### config.mk
export PLATFORM = ihp-sg13g2
export DESIGN_NAME = elastic_pipe_stage
export DESIGN_NICKNAME = d
export VERILOG_FILES = /design/src/rtl/elastic_pipe_stage.sv
export SDC_FILE = /design/constraint.sdc
export NUM_CORES = 1
export LEC_CHECK = 0
export BUFFER_PORTS_ARGS = -buffer_cell sg13g2_buf_2
export CAP_MARGIN = 20
export CORE_ASPECT_RATIO = 1.2
export CORE_UTILIZATION = 60
export CTS_BUF_LIST = sg13g2_buf_4
export CTS_CLUSTER_SIZE = 8
export DETAILED_ROUTE_END_ITERATION = 7
export GPL_TIMING_DRIVEN = 0
export PLACE_DENSITY = 0.89
export SYNTH_ARGS = -nofsm -noshare
export SYNTH_HDL_FRONTEND = slang
export SYNTH_SLANG_ARGS = --single-unit
### constraint.sdc
create_clock -name clk_i -period 1.9 [get_ports clk_i]
set_input_delay 0.19 -clock clk_i [delete_from_list [all_inputs] [get_ports clk_i]]
set_output_delay 0.19 -clock clk_i [all_outputs]
set_load 0.05 [all_outputs]
### src/rtl/elastic_pipe_stage.sv
// elastic_pipe_stage: in-order valid/ready pipeline register of Depth entries with synchronous squash.
// Optional macro ELASTIC_PIPE_STATS_EN adds saturating stall and flush counters.
module elastic_pipe_stage #(
   parameter int DataWidth        = 64,
   parameter int Depth            = 2,
   parameter int ClearDataOnReset = 0,
   localparam int CntW            = $clog2(Depth + 1),
   localparam int PtrW            = (Depth > 1) ? $clog2(Depth) : 1
) (
   input  logic                 clk_i,
   input  logic                 reset_i,
   input  logic                 flush_i,
   input  logic [DataWidth-1:0] data_i,
   input  logic                 valid_i,
   output logic                 ready_o,
   output logic [DataWidth-1:0] data_o,
   output logic                 valid_o,
   input  logic                 ready_i,
   output logic [CntW-1:0]      count_o
`ifdef ELASTIC_PIPE_STATS_EN
   ,
   output logic [31:0]          stall_cnt_o,
   output logic [15:0]          flush_cnt_o
`endif
);

   if (Depth < 1 || DataWidth < 1) begin : g_bad_param
      $error("elastic_pipe_stage: Depth and DataWidth must both be >= 1");
   end

   logic [DataWidth-1:0] mem_r [Depth];
   logic [PtrW-1:0]      wr_ptr_r;
   logic [PtrW-1:0]      rd_ptr_r;
   logic [CntW-1:0]      count_r;
   logic                 not_full_s;
   logic                 ready_s;
   logic                 valid_s;
   logic                 push_s;
   logic                 pop_s;

   // Pointers wrap explicitly so non-power-of-2 depths are legal.
   function automatic logic [PtrW-1:0] ptr_inc(input logic [PtrW-1:0] ptr);
      logic [PtrW-1:0] nxt;
      if (ptr == PtrW'(Depth - 1)) begin
         nxt = {PtrW{1'b0}};
      end else begin
         nxt = ptr + PtrW'(1);
      end
      return nxt;
   endfunction

   // Handshake decode; a same-cycle pop frees a full slot, and flush hides the head from downstream.
   always_comb begin
      not_full_s = (count_r < CntW'(Depth));
      ready_s    = not_full_s | ready_i;
      valid_s    = (count_r != {CntW{1'b0}}) & ~flush_i;
      push_s     = valid_i & ready_s & ~flush_i;
      pop_s      = valid_s & ready_i;
   end

   // Occupancy and pointer state.
   always_ff @(posedge clk_i) begin
      if (reset_i) begin
         count_r  <= {CntW{1'b0}};
         wr_ptr_r <= {PtrW{1'b0}};
         rd_ptr_r <= {PtrW{1'b0}};
      end else if (flush_i) begin
         count_r  <= {CntW{1'b0}};
         wr_ptr_r <= {PtrW{1'b0}};
         rd_ptr_r <= {PtrW{1'b0}};
      end else begin
         if (push_s) begin
            wr_ptr_r <= ptr_inc(wr_ptr_r);
         end
         if (pop_s) begin
            rd_ptr_r <= ptr_inc(rd_ptr_r);
         end
         case ({push_s, pop_s})
            2'b10:   count_r <= count_r + CntW'(1);
            2'b01:   count_r <= count_r - CntW'(1);
            default: count_r <= count_r;
         endcase
      end
   end

   // Payload storage; only zeroed on reset when the instance asks for it.
   always_ff @(posedge clk_i) begin
      if (reset_i) begin
         if (ClearDataOnReset != 0) begin
            for (int i = 0; i < Depth; i++) begin
               mem_r[i] <= {DataWidth{1'b0}};
            end
         end
      end else if (push_s) begin
         mem_r[wr_ptr_r] <= data_i;
      end
   end

   assign ready_o = ready_s;
   assign valid_o = valid_s;
   assign data_o  = mem_r[rd_ptr_r];
   assign count_o = count_r;

`ifdef ELASTIC_PIPE_STATS_EN
   logic [31:0] stall_cnt_r;
   logic [15:0] flush_cnt_r;

   // Saturating statistics, cleared only by reset.
   always_ff @(posedge clk_i) begin
      if (reset_i) begin
         stall_cnt_r <= 32'd0;
         flush_cnt_r <= 16'd0;
      end else begin
         if (valid_s && !ready_i && (stall_cnt_r != 32'hFFFF_FFFF)) begin
            stall_cnt_r <= stall_cnt_r + 32'd1;
         end
         if (flush_i && (count_r != {CntW{1'b0}}) && (flush_cnt_r != 16'hFFFF)) begin
            flush_cnt_r <= flush_cnt_r + 16'd1;
         end
      end
   end

   assign stall_cnt_o = stall_cnt_r;
   assign flush_cnt_o = flush_cnt_r;
`endif

endmodule

Word level (Yosys, flattened, before mapping)
Memories as Yosys holds them, arrays and structs flattened. A register that Yosys moved wholly into a read port is not among the register bits.
Cells that the tools add are included.
{"block": "classes", "addsub": 4, "magnitude_cmp": 1, "n_eq_ne": 2, "muxes": 8, "bitwise_logic": 6, "n_reduce_logical": 3}
{"operator": "$mux 1", "n": 7}
{"operator": "$and 1x1->1", "n": 4}
{"operator": "$pmux 2 s2", "n": 1}
{"operator": "$reduce_bool 2->1", "n": 2}
{"operator": "$add 1x1->1 const B", "n": 2}
{"operator": "$add 2x1->2 const B", "n": 1}
{"operator": "$eq 2x1->1 const B", "n": 1}
{"operator": "$eq 2x2->1 const B", "n": 1}
{"operator": "$lt 2x2->1 const B", "n": 1}
{"operator": "$reduce_or 2->1", "n": 1}
{"operator": "$sub 2x1->2 const B", "n": 1}
{"operator": "$not 1->1", "n": 1}
{"operator": "$or 1x1->1", "n": 1}
{"block": "totals", "ff_bits": 4, "mem_bits_rw": 128, "in_bits": 69, "out_inout_bits": 68, "word_cells": 28, "n_memories": 1}
{"memory": "mem_r", "words": 2, "width": 64, "read_ports": 1, "rd_clocked_by_memory_dff": 1, "write_ports": 1, "line_no": "31", "text": "logic [DataWidth-1:0] mem_r [Depth];"}

Logic depth before layout (Yosys ltp)
Gate-level depths: netlist of run 1.
{"block": "depth", "depth_word": 7, "depth_mapped": 6, "ltp_nobuf": 3}

Least setup slack after synthesis of run 1
OpenSTA, ideal clock, no wires.
{"block": "synth_timing", "kind": "register to register", "from": "reg count_r[1], in the netlist count_o[1]", "to": "mem mem_r[1][10]", "setup_ps": 122, "arrival_ps": 1145, "t_required_ps": 1778, "slack_ps": 634, "path_stages_with_launch": 7, "n_path_buf": 3, "period_less_slack_ps": 1266, "cell_sequence": "dfrbpq_1 buf_16 nand2b_2 nand4_1 buf_8 buf_16 mux2_1"}
{"block": "synth_between", "elab_chain_len": 7}
{"element": "from (decl)", "line_no": "34", "text": "logic [CntW-1:0] count_r;"}
{"element": "from (signal assigned)", "line_no": "64", "text": "count_r <= {CntW{1'b0}};"}
{"element": "from (signal assigned)", "line_no": "68", "text": "count_r <= {CntW{1'b0}};"}
{"element": "from (signal assigned)", "line_no": "79", "text": "2'b10: count_r <= count_r + CntW'(1);"}
{"element": "$lt 2x2->1", "line_no": "54", "text": "not_full_s = (count_r < CntW'(Depth));"}
{"element": "$or 1x1->1", "line_no": "55", "text": "ready_s = not_full_s | ready_i;"}
{"element": "named net ready_o", "line_no": "15", "text": "output logic ready_o,"}
{"element": "$and 1x1->1 (2 in series)", "line_no": "57", "text": "push_s = valid_i & ready_s & ~flush_i;"}
{"element": "$mux 1", "line_no": "94", "text": "end else if (push_s) begin"}
{"element": "$mux 1", "line_no": "88", "text": "if (reset_i) begin"}
{"element": "$mux 1 (not written as such)", "line_no": "95", "text": "mem_r[wr_ptr_r] <= data_i;"}
{"element": "to (decl)", "line_no": "31"}
The timed path passes the listed nets, and every way through them passes these cells.

==> summary.md, run 1 <==
| Metric | Value |
|---|---|
| Clk buf depth | 3 |
| RSZ-0062 raised after global routing | no |
| Vias in the first global route | around 4400 |
| Kind of end point of the critical path | primary output |
| Top cells by area, synth | dfrbpq_1, mux2_1, buf_16 |
| Share of cells above drive strength 1 | 0.2806 |
| Filler Cells Inserted | 520 |
| Fmax | approximately 570 MHz |
| Routed Antenna Nets | 0 |
| Yosys top cell by area | dfrbpq_1 |
| Clock skew | ~0.015 ns |
| Maxcap violations | 0 |
| FP Rows | 38 |
| Share of the synthesized area in the top cell type | 0.5912 |
| Slew @ Worst Pin | approximately 0.44 ns |
| CTS Buf Count | 49 |
| R2r worst-path depth | 8 |
| Max transition margin | 0.8228 |
| Final-report hold violation count | 0 |
| Total global-route track usage | 0.09537 |
| Min Clock Period, post-route | about 1.8 ns |
| Hold_sp | data_i[40] |
| Seq/Total Area, Yosys | 0.5912 |
| CP Launch Type | flop |
| Hold Path Class | in -> reg |
| Post-Syn Area | about 11000 sq um |
| CP max FO | 8 |
| WL final | 21240 um |
| Post-placement cell count | 667 |
| Initial DRC count | about 160 |
| Number of diodes | 0 |
| Synth Area per Inst | about 29 sq um |
| Initial antenna violation count | 0 |
| Core region area | ~18000 sq um |
| Total iterations of the first detailed-routing run | 4 |
| Nets | between 800 and 900 |
| Overflow after GRT | 0 |
| Critical Path Sink | data_o[54] |
| Place WS | about 0.10 ns |
| CP Data Required Time | between 1.5 and 2 ns |
| Total clock sinks | 133 |
| Failing checks | fanout limit |
| Vias per inst | 5.157 |
| Chip width | between 150 and 200 um |
| Initial Utilization | 0.6220 |
| #FFs+latches synth | between 100 and 150 |
| Chip height | between 150 and 200 um |
| Reg-to-Reg Start | count_o[1]$_SDFFE_PP0P_ |
| Routability Congestion | around 0.54 |
| Dpl hpwl | 15140 um |
| Largest net degree at the start of global routing | 17 |
| WL/cell | 27.09 um |
| Tapcell Cnt | 0 |
| Slew Limit Fails | 0 |
| Area Overhead vs Synth | 37.42% |
| Yosys warns | 1 |
| Post-synthesis cell type count | 24 |
| Max-fanout violation count | 1 |
| Io pins | ~140 |
| Layout Cells excl Fill | between 700 and 800 |
| RR Endpoint | mem_r[0][36]$_DFFE_PP_ |
| Pwr dens | around 520 nW/um^2 |
| Setup ws final | about 0.13 ns |
| Syn Inst Count | about 380 |
| Setup Viol. Count Final | 0 |
| DIE AREA | a little under 30000 sq um |
| Root buf cell | buf_4 |
| R2R Setup Slk | ~0.19 ns |
| Status | finished with violations |
| Clock tree from TritonCTS | done |
| Fin util | 0.8547 |
| WS Path Type | reg -> out |
| Clk slew on worst S/H paths | around 0.04 ns |
| CP arrival | roughly 1.6 ns |
| Maximum VDD drop | 10.86 mV |
| Leakage | about 300 nW |
| # Post-CTS Setup Buffers | 0 |
| Final TNS setup | 0 ns |
| Port Buf Inserts | between 100 and 150 |
| Drc violations | 0 |
| First-pass GRT wire length | around 31000 um |
| Clock latency at the later pin of the worst-skew pair | ~0.38 ns |
| Fin crit share | 0.9295 |
| Via Count | slightly above 4000 |
| H-tree levels | 5 |
[what timing repair did]
| item | CTS | global route |
|---|---|---|
| setup endpoints to repair | 48 | 49 |
| pin swaps | 0 | 0 |
| endpoints found under the hold margin | 53 | 46 |
| hold buffers | 36 | 27 |
| resized for setup | 1 | 7 |
[metrics by stage]
stage	hold slack, ns	cell area [sq um]	power (mW)
after floorplan	0.2988	11980	5.661
after global placement	0.3084	13200	6.027
after detailed placement	0.3094	13360	6.092
after CTS	0.00007994	14690	7.811
after global routing	0.001155	15140	8.121
final	0.03326	15140	7.837
[Yosys cell counts]
| master | count |
|---|---|
| a21o_1 | 1 |
| a21oi_1 | 3 |
| a22oi_1 | 1 |
| and2_1 | 2 |
| buf_1 | 1 |
| buf_16 | 13 |
| buf_2 | 6 |
| buf_4 | 1 |
| buf_8 | 2 |
| dfrbpq_1 | 133 |
| inv_1 | 2 |
| mux2_1 | 191 |
| mux2_2 | 4 |
| nand2b_1 | 3 |
| nand2b_2 | 1 |
| nand3_1 | 1 |
| nand4_1 | 2 |
| nor2_1 | 3 |
| nor2_2 | 1 |
| nor2b_1 | 3 |
| nor3_1 | 1 |
| o21ai_1 | 1 |
| or2_1 | 1 |
| tiehi | 1 |
[final cells by class]
cell class	instances	area, sq um	share of cell area
multi-input combinational	219	3774	0.2492
clock buffer	49	711.2	0.04696
buffer	23	713.1	0.04708
clock inverter	5	27.22	0.001797
inverter	2	10.89	0.0007188
sequential	133	6516	0.4302
timing repair buffer	220	2428	0.1603
tie	133	965.3	0.06374
[cell families (layout without fill, tap and decap cells)]
kind of cell	Yosys count	in the layout	synth area share
DFF	133	133	0.5912
muxes	195	195	0.3217
buffers and inverters	25	299	0.06569
other	1	133	0.0006585
and+or+nand+nor	18	18	0.01531
AOI/OAI and AO/OA	6	6	0.005430
[where the power goes]
part	internal (mW)	switching, mW	total (mW)
clock	0.947	0.734	1.68
combinational	0.684	0.799	1.48
sequential	4.48	0.192	4.67
[metal layers]
| metal | routed length, um | vias to the layer above | track usage | part of all wire |
|---|---|---|---|---|
| Metal5 | 0 | - | 0 | 0 |
| Metal4 | 300 | 0 | 0 | 0.014 |
| Metal3 | 8012 | 41 | 0.1316 | 0.38 |
| Metal2 | 12920 | 1860 | 0.2677 | 0.61 |
| Metal1 | - | 2142 | - | - |
[flip-flops by register name, indices dropped and copies added (netlist names), named ones only]
register / count
count_o: 2
wr_ptr_r: 1
rd_ptr_r: 1
mem_r: 128
[critical path, cell delays in order (launching register included)]
cell and delay, ns:
dfrbpq_1 0.18, buf_1 0.14, buf_2 0.19, buf_2 0.13, buf_2 0.18, mux2_1 0.21, buf_2 0.15
[how the worst min path moves through the flow]
stage / end / slack, ns / cells after the start
2_1_floorplan: mem_r[0][0]$_DFFE_PP_ / 0.30 / 1
3_3_place_gp: mem_r[0][0]$_DFFE_PP_ / 0.31 / 1
3_5_place_dp: mem_r[0][59]$_DFFE_PP_ / 0.31 / 1
4_1_cts: mem_r[0][44]$_DFFE_PP_ / 0.00008 / 2
5_1_grt: mem_r[1][40]$_DFFE_PP_ / 0.001 / 2
6_report: mem_r[1][40]$_DFFE_PP_ / 0.03 / 2
[layout by cell type (no fill, tap or decap), types with 4 or more instances in the layout]
master,n
mux2_2,4
tiehi,133
mux2_1,191
buf_1,15
dlygate4sd3_1,63
inv_1,7
buf_2,149
buf_4,50
dfrbpq_1,133
buf_16,13
(Power assumes the default switching activity.)
==> inputs of run 2 (changes only) <==
==> constraint.sdc (replaced) <==
create_clock -name clk_i -period 1.9 [get_ports clk_i]
set_input_delay 0.38 -clock clk_i [delete_from_list [all_inputs] [get_ports clk_i]]
set_output_delay 0.38 -clock clk_i [all_outputs]
set_load 0.05 [all_outputs]
==> run 2 against run 1 <==
  * The flow still finishes with violations (fanout limit)
  * Final cell count decreased by 8.2%
  * Global-route usage decreased by 0.38 points
  * First-iteration DRC count is 32% lower
  * Clock skew hardly changed
  * Critical path depth grew 2
  * Power down 1.4%
  * Maximum frequency shrank 1.4%
  * Largest cell class unchanged
==> summary.md, run 2 (synthesis results as in run 1) <==
| Metric | Value |
|---|---|
| Place WS | -0.08642 ns (-0.1900 ns) |
| Initial DRC count | 107 (-32%) |
| Clk slew on worst S/H paths | 0.04 ns (about the same) |
| Setup ws final | 0.1088 ns (-0.02510 ns) |
| Chip width | 158.7 um (unchanged) |
| Largest net degree at the start of global routing | 17 (unchanged) |
| Clock tree from TritonCTS | done |
| Commonest non-fill, non-tap cell in the layout | mux2_1 |
| Combinational cell fraction of total power | 0.180 (-0.009) |
| Filler Cells Inserted | 662 (+27%) |
| Total global-route track usage | 0.09155 (-0.003816) |
| # Post-CTS Setup Buffers | 0 (unchanged) |
| H-tree levels | 5 (unchanged) |
| Core region area | 17720 sq um (unchanged) |
| Slew @ Worst Pin | 0.5622 ns (+0.1178 ns) |
| Max FFs per register | 128 (unchanged) |
| Root buf cell | buf_4 |
| Via Count | 3703 (-8.4%) |
| Overflow after GRT | 0 (unchanged) |
| Fin util | 0.7974 (-0.05734) |
| Number of diodes | 0 (unchanged) |
| Drc violations | 0 (unchanged) |
| Port Buf Inserts | 135 (unchanged) |
| Internal power | 6.044 mW (-1.1%) |
| Total iterations of the first detailed-routing run | 4 (unchanged) |
| Routability Congestion | 0.5351 (unchanged) |
| Final TNS setup | 0 ns (unchanged) |
| R2r worst-path depth | 8 (unchanged) |
| Max-fanout violation count | 1 (unchanged) |
| Status | finished with violations |
| Maxcap violations | 0 (unchanged) |
| Maximum VDD drop | 9.761 mV (-10%) |
| CP Launch Type | flop |
| Initial antenna violation count | 0 (unchanged) |
| Post-CTS sizing | 10 (+9) |
| Max transition margin | 0.7758 (-0.04697) |
| CP arrival | 2.04 ns (+0.46 ns) |
| CP Data Required Time | 2.15 ns (+0.44 ns) |
| Failing checks | fanout limit |
| Area Overhead vs Synth | 28.20% |
| WS Path Type | reg -> reg |
| Fin crit share | 0.9427 (+0.01321) |
| First-pass GRT wire length | 30090 um (-4.0%) |
| Reg with most FFs | mem_r |
| Switching power | 1.679 mW (-2.6%) |
| WL/cell | 26.92 um (-0.63%) |
| Clock skew | 0.01511 ns (-0.00007930 ns) |
| Hold Slack | 0.1797 ns (+0.1465 ns) |
| Min Clock Period, post-route | 1.791 ns (+0.02510 ns) |
| CTS Buf Count | 49 (unchanged) |
| Pwr dens | 546.7 nW/um^2 (+5.6%) |
| Seq pwr share | 0.604 (+0.008) |
| Vias in the first global route | 4238 (-3.9%) |
| WL final | 19380 um (-8.7%) |
| Commonest non-fill, non-tap cells in the layout | mux2_1, buf_2, tiehi |
| CP Buf/Inv Count | 5 (unchanged) |
| Hold Crit Depth | 3 (+1) |
| Io pins | 137 (unchanged) |
| CTS Hold Buffers Added | 0 (-100%) |
| Initial Utilization | 0.6220 (unchanged) |
| DIE AREA | 29120 sq um (unchanged) |
| Total clock sinks | 133 (unchanged) |
| Setup Viol. Count Final | 0 (unchanged) |
| Slew Limit Fails | 0 (unchanged) |
| Hold Path Class | in -> reg |
| Tapcell Cnt | 0 (unchanged) |
| Sw Ratio | 0.2174 (-0.002574) |
| Fmax | 558.3 MHz (-1.4%) |
| Leakage | 336.1 nW (+8.7%) |
| Clk buf depth | 3 (unchanged) |
| FP Rows | 38 (unchanged) |
| Total power | 7.724 mW (-1.4%) |
| Kind of end point of the critical path | flop |
| Crit path largest cell delay | 0.44 ns (+0.23 ns) |
| CP Depth | 8 (+2) |
| Slowest stage cell, crit path | buf_1 |
| Chip height | 183.5 um (unchanged) |
| Clock latency at the later pin of the worst-skew pair | 0.38 ns (about the same) |
| Routed Antenna Nets | 0 (unchanged) |
| CP max FO | 8 (unchanged) |
| Final-report hold violation count | 0 (unchanged) |
| Vias per inst | 5.143 (-0.27%) |
| Dpl hpwl | 15140 um (unchanged) |
| RSZ-0062 raised after global routing | no |
| Nets | 786 (-7.5%) |
| Delay-heaviest family, CP | buffers and inverters |
| Share of cells above drive strength 1 | 0.3056 (+0.02494) |
| Clock power share | 0.216 (+0.002) |
| Crit path cell chain | buf_16 > nand2b_2 > nand4_1 > buf_8 > buf_1 > buf_16 > buf_1 > mux2_1 |
==> run 2: cell types whose count changed in the layout (fill, tap and decap cells not counted) <==
cell and delta:
buf_8 +1, dfrbpq_2 +1, buf_2 -3, buf_4 +1, dfrbpq_1 -1, dlygate4sd3_1 -63
==> run 2: worst reg2reg max path, stage delays in order, from the launching register on <==
cell,delay (ns)
dfrbpq_1,0.23
buf_16,0.10
nand2b_2,0.07
nand4_1,0.08
buf_8,0.09
buf_1,0.44
buf_16,0.20
buf_1,0.23
mux2_1,0.23
==> run 2: per-layer routing <==
metal / GRT usage / vias up / routed length (um)
Metal5: 0 / - / 0
Metal4: 0 / 0 / 270
Metal3: 0.1310 / 29 / 7676
Metal2: 0.2508 / 1662 / 11430
Metal1: - / 2012 / -
==> run 2: worst paths after layout <==
kind | startpoint | to | slack [ns]
min | valid_i | wr_ptr_r$_SDFFE_PP0P_ | 0.18
max | count_o[1]$_SDFFE_PP0P_ | mem_r[1][52]$_DFFE_PP_ | 0.11
max reg2reg | count_o[1]$_SDFFE_PP0P_ | mem_r[1][52]$_DFFE_PP_ | 0.11
min reg2reg | mem_r[0][20]$_DFFE_PP_ | mem_r[0][20]$_DFFE_PP_ | 0.32
==> run 2: through the flow <==
| stage | cells | area [sq um] |
|---|---|---|
| after global routing | 720 | 14130 |
| after detailed placement | 667 | 13360 |
| after global placement | 645 | 13200 |
| after CTS | 721 | 14130 |
| final | 720 | 14130 |
| after floorplan | 510 | 11980 |
==> run 2: layout make-up <==
type                    count  area [sq um]  area share
flip-flops and latches    133          6517      0.4613
multi-input cells         219          3774      0.2671
repair buffers            157          1417      0.1003
tie cells                 133         965.3     0.06832
clock buffers              49         711.2     0.05034
plain buffers              22         705.8     0.04996
clock inverters             5         27.22    0.001926
inverters                   2         10.89   0.0007705
==> run 2: power groups by stage <==
| stage | clock, mW | combinational, mW | sequential, mW |
|---|---|---|---|
| after floorplan | 0 | 1.02 | 4.64 |
| after global placement | 0 | 1.35 | 4.68 |
| after detailed placement | 0 | 1.38 | 4.71 |
| after CTS | 1.70 | 1.40 | 4.67 |
| after global routing | 1.83 | 1.47 | 4.71 |
| final | 1.67 | 1.39 | 4.67 |
==> inputs of run 3 (changes only) <==
Settings changed: CTS_BUF_LIST sg13g2_buf_4 to sg13g2_buf_2 sg13g2_buf_4 sg13g2_buf_8.
==> run 3 against run 2 <==
  * The flow still finishes with violations (fanout limit)
  * Register-to-register slack is essentially flat
  * Routed wire length is 2.8% higher
  * Design area up 3.2%
  * Critical path depth unchanged
  * Non-clock buffer count rose by 1
  * Sequential cell count unchanged
  * Die area did not move
  * Critical path type unchanged
  * Highest routed layer is now Metal5
==> summary.md, run 3 (synthesis results as in run 1) <==
| Metric | Value |
|---|---|
| Max FFs per register | 128 (unchanged) |
| WS Path Type | reg -> reg |
| Share of cells above drive strength 1 | 0.3037 (-0.001811) |
| Fin crit share | 0.9424 (about the same) |
| Dpl hpwl | 15140 um (unchanged) |
| Maxcap violations | 0 (unchanged) |
| Kind of end point of the critical path | flop |
| CP arrival | 1.97 ns (-0.07 ns) |
| Total clock sinks | 133 (unchanged) |
| Via Count | 3750 (+1.3%) |
| Final-report hold violation count | 0 (unchanged) |
| Reg-to-Reg Start | count_o[1]$_SDFFE_PP0P_ |
| Hold_sp | valid_i |
| Leakage | 333.2 nW (-0.88%) |
| Clk buf depth | 3 (unchanged) |
| H-tree levels | 5 (unchanged) |
| Pwr dens | 608.4 nW/um^2 (+11%) |
| Routed Antenna Nets | 0 (unchanged) |
| Port Buf Inserts | 135 (unchanged) |
| Vias per inst | 5.201 (+1.1%) |
| WL final | 19930 um (+2.8%) |
| Root buf cell | buf_8 |
| R2R Setup Slk | 0.11 ns (about the same) |
| Filler Cells Inserted | 597 (-9.8%) |
| Register Area | 6516 sq um (about the same) |
| Vias in the first global route | 4265 (+0.64%) |
| Slowest stage cell, crit path | buf_1 |
| Routability Congestion | 0.5351 (unchanged) |
| Chip width | 158.7 um (unchanged) |
| Clock tree from TritonCTS | done |
| Maximum VDD drop | 8.685 mV (-11%) |
| Clock skew | 0.01111 ns (-0.003998 ns) |
| CP max FO | 8 (unchanged) |
| R2r worst-path depth | 8 (unchanged) |
| Area Overhead vs Synth | 32.33% |
| Nets | 787 (+0.13%) |
| Number of diodes | 0 (unchanged) |
| Final TNS setup | 0 ns (unchanged) |
| # Post-CTS Setup Buffers | 0 (unchanged) |
| Hold Crit Depth | 3 (unchanged) |
| Tapcell Cnt | 0 (unchanged) |
| Total global-route track usage | 0.09483 (+0.003276) |
| Clk slew on worst S/H paths | 0.03 ns (about the same) |
| Core region area | 17720 sq um (unchanged) |
| RR Endpoint | mem_r[1][60]$_DFFE_PP_ |
| RSZ-0062 raised after global routing | no |
| WL/cell | 27.64 um (+2.7%) |
| Multi-input gate area | 3774 sq um (unchanged) |
| Initial Utilization | 0.6220 (unchanged) |
| Fin util | 0.8231 (+0.02570) |
| First-pass GRT wire length | 30970 um (+2.9%) |
| Io pins | 137 (unchanged) |
| Hold Path Class | in -> reg |
| Fmax | 558.5 MHz (about the same) |
| Slew Limit Fails | 0 (unchanged) |
| Chip height | 183.5 um (unchanged) |
| CP Launch Type | flop |
| CTS Hold Buffers Added | 0 (unchanged) |
| Crit path cell chain | buf_16 > nand2b_2 > nand4_1 > buf_8 > buf_1 > buf_16 > buf_1 > mux2_1 |
| Crit path largest cell delay | 0.44 ns (about the same) |
| Largest net degree at the start of global routing | 17 (unchanged) |
| Drc violations | 0 (unchanged) |
| Total iterations of the first detailed-routing run | 4 (unchanged) |
| Hold Crit Endpoint | wr_ptr_r$_SDFFE_PP0P_ |
| FP Rows | 38 (unchanged) |
| CTS Buf Count | 49 (unchanged) |
| Max transition margin | 0.7766 (+0.0008620) |
| Commonest non-fill, non-tap cells in the layout | mux2_1, buf_2, dfrbpq_1, tiehi, buf_8 |
| Max-fanout violation count | 1 (unchanged) |
| Setup Viol. Count Final | 0 (unchanged) |
| DIE AREA | 29120 sq um (unchanged) |
| Status | finished with violations |
| Failing checks | fanout limit |
| Commonest non-fill, non-tap cell in the layout | mux2_1 |
| Initial DRC count | 167 (+56%) |
| CP Data Required Time | 2.08 ns (-0.07 ns) |
| Reg with most FFs | mem_r |
| Overflow after GRT | 0 (unchanged) |
| Clock latency at the later pin of the worst-skew pair | 0.30 ns (-0.08 ns) |
| Min Clock Period, post-route | 1.791 ns (-0.0005930 ns) |
| Slew @ Worst Pin | 0.5600 ns (-0.002161 ns) |
| Initial antenna violation count | 0 (unchanged) |
## run 3: cell count changes in the layout (fill, tap and decap cells not counted), sizes merged
cell,before,now
buf,228,229
## run 3: power by group
part | internal (mW) | total [mW] | switching [mW]
Sequential | 4.49 | 4.68 | 0.190
Clock | 1.89 | 2.80 | 0.908
Combinational | 0.615 | 1.39 | 0.777
Total | 7.00 | 8.87 | 1.87
## run 3: critical path: cells and delay by family, from the launching register on
family	cells	cell delay, ns
mux	1	0.23
buf+inv	5	1.06
simple gates	2	0.15
flops	1	0.22
## run 3: worst max path at each step
stage                                 start                      to  cells past startpoint
global placement                       flop               data_o[0]                      4
finish              count_o[1]$_SDFFE_PP0P_  mem_r[1][60]$_DFFE_PP_                      8
global route        count_o[1]$_SDFFE_PP0P_  mem_r[1][15]$_DFFE_PP_                      8
floorplan           count_o[1]$_SDFFE_PP0P_  mem_r[1][10]$_DFFE_PP_                      6
CTS                                    flop              data_o[55]                      6
detailed placement                  ready_i  mem_r[1][21]$_DFFE_PP_                      8
## run 3: metal layers
layer | track usage | vias to the layer above | routed length [um]
Metal1 | - | 2023 | -
Metal2 | 0.2578 | 1687 | 11810
Metal3 | 0.1353 | 36 | 7827
Metal4 | 0.002353 | 4 | 289
Metal5 | 0 | - | 5
## run 3: metrics by stage
| stage | cell area (sq um) | setup WS [ns] | power, mW | hold slack [ns] | instances |
|---|---|---|---|---|---|
| floorplan | 11980 | 0.6336 | 5.661 | 0.2988 | 510 |
| global placement | 13200 | 0.4633 | 6.027 | 0.3084 | 645 |
| detailed placement | 13360 | -0.08642 | 6.092 | 0.3094 | 667 |
| CTS | 14560 | 0.01910 | 8.912 | 0.2480 | 721 |
| global route | 14580 | 0.01696 | 9.169 | 0.2401 | 721 |
| finish | 14580 | 0.1094 | 8.874 | 0.2689 | 721 |
## run 3: area by class of cell
| cell class | instances | share of cell area |
|---|---|---|
| Sequential cell | 133 | 0.4468 |
| Multi-Input combinational cell | 219 | 0.2588 |
| Timing Repair Buffer | 157 | 0.09754 |
| Clock buffer | 49 | 0.07925 |
| Tie cell | 133 | 0.06619 |
| Buffer | 23 | 0.04889 |
| Clock inverter | 5 | 0.001866 |
| Inverter | 2 | 0.0007465 |
## run 3: repair_timing
item                                    in CTS  in global routing
gates cloned                                 0                  0
endpoints found under the hold margin        0                  0
endpoints found under the setup margin      48                 39
gates resized for setup                      7                  4
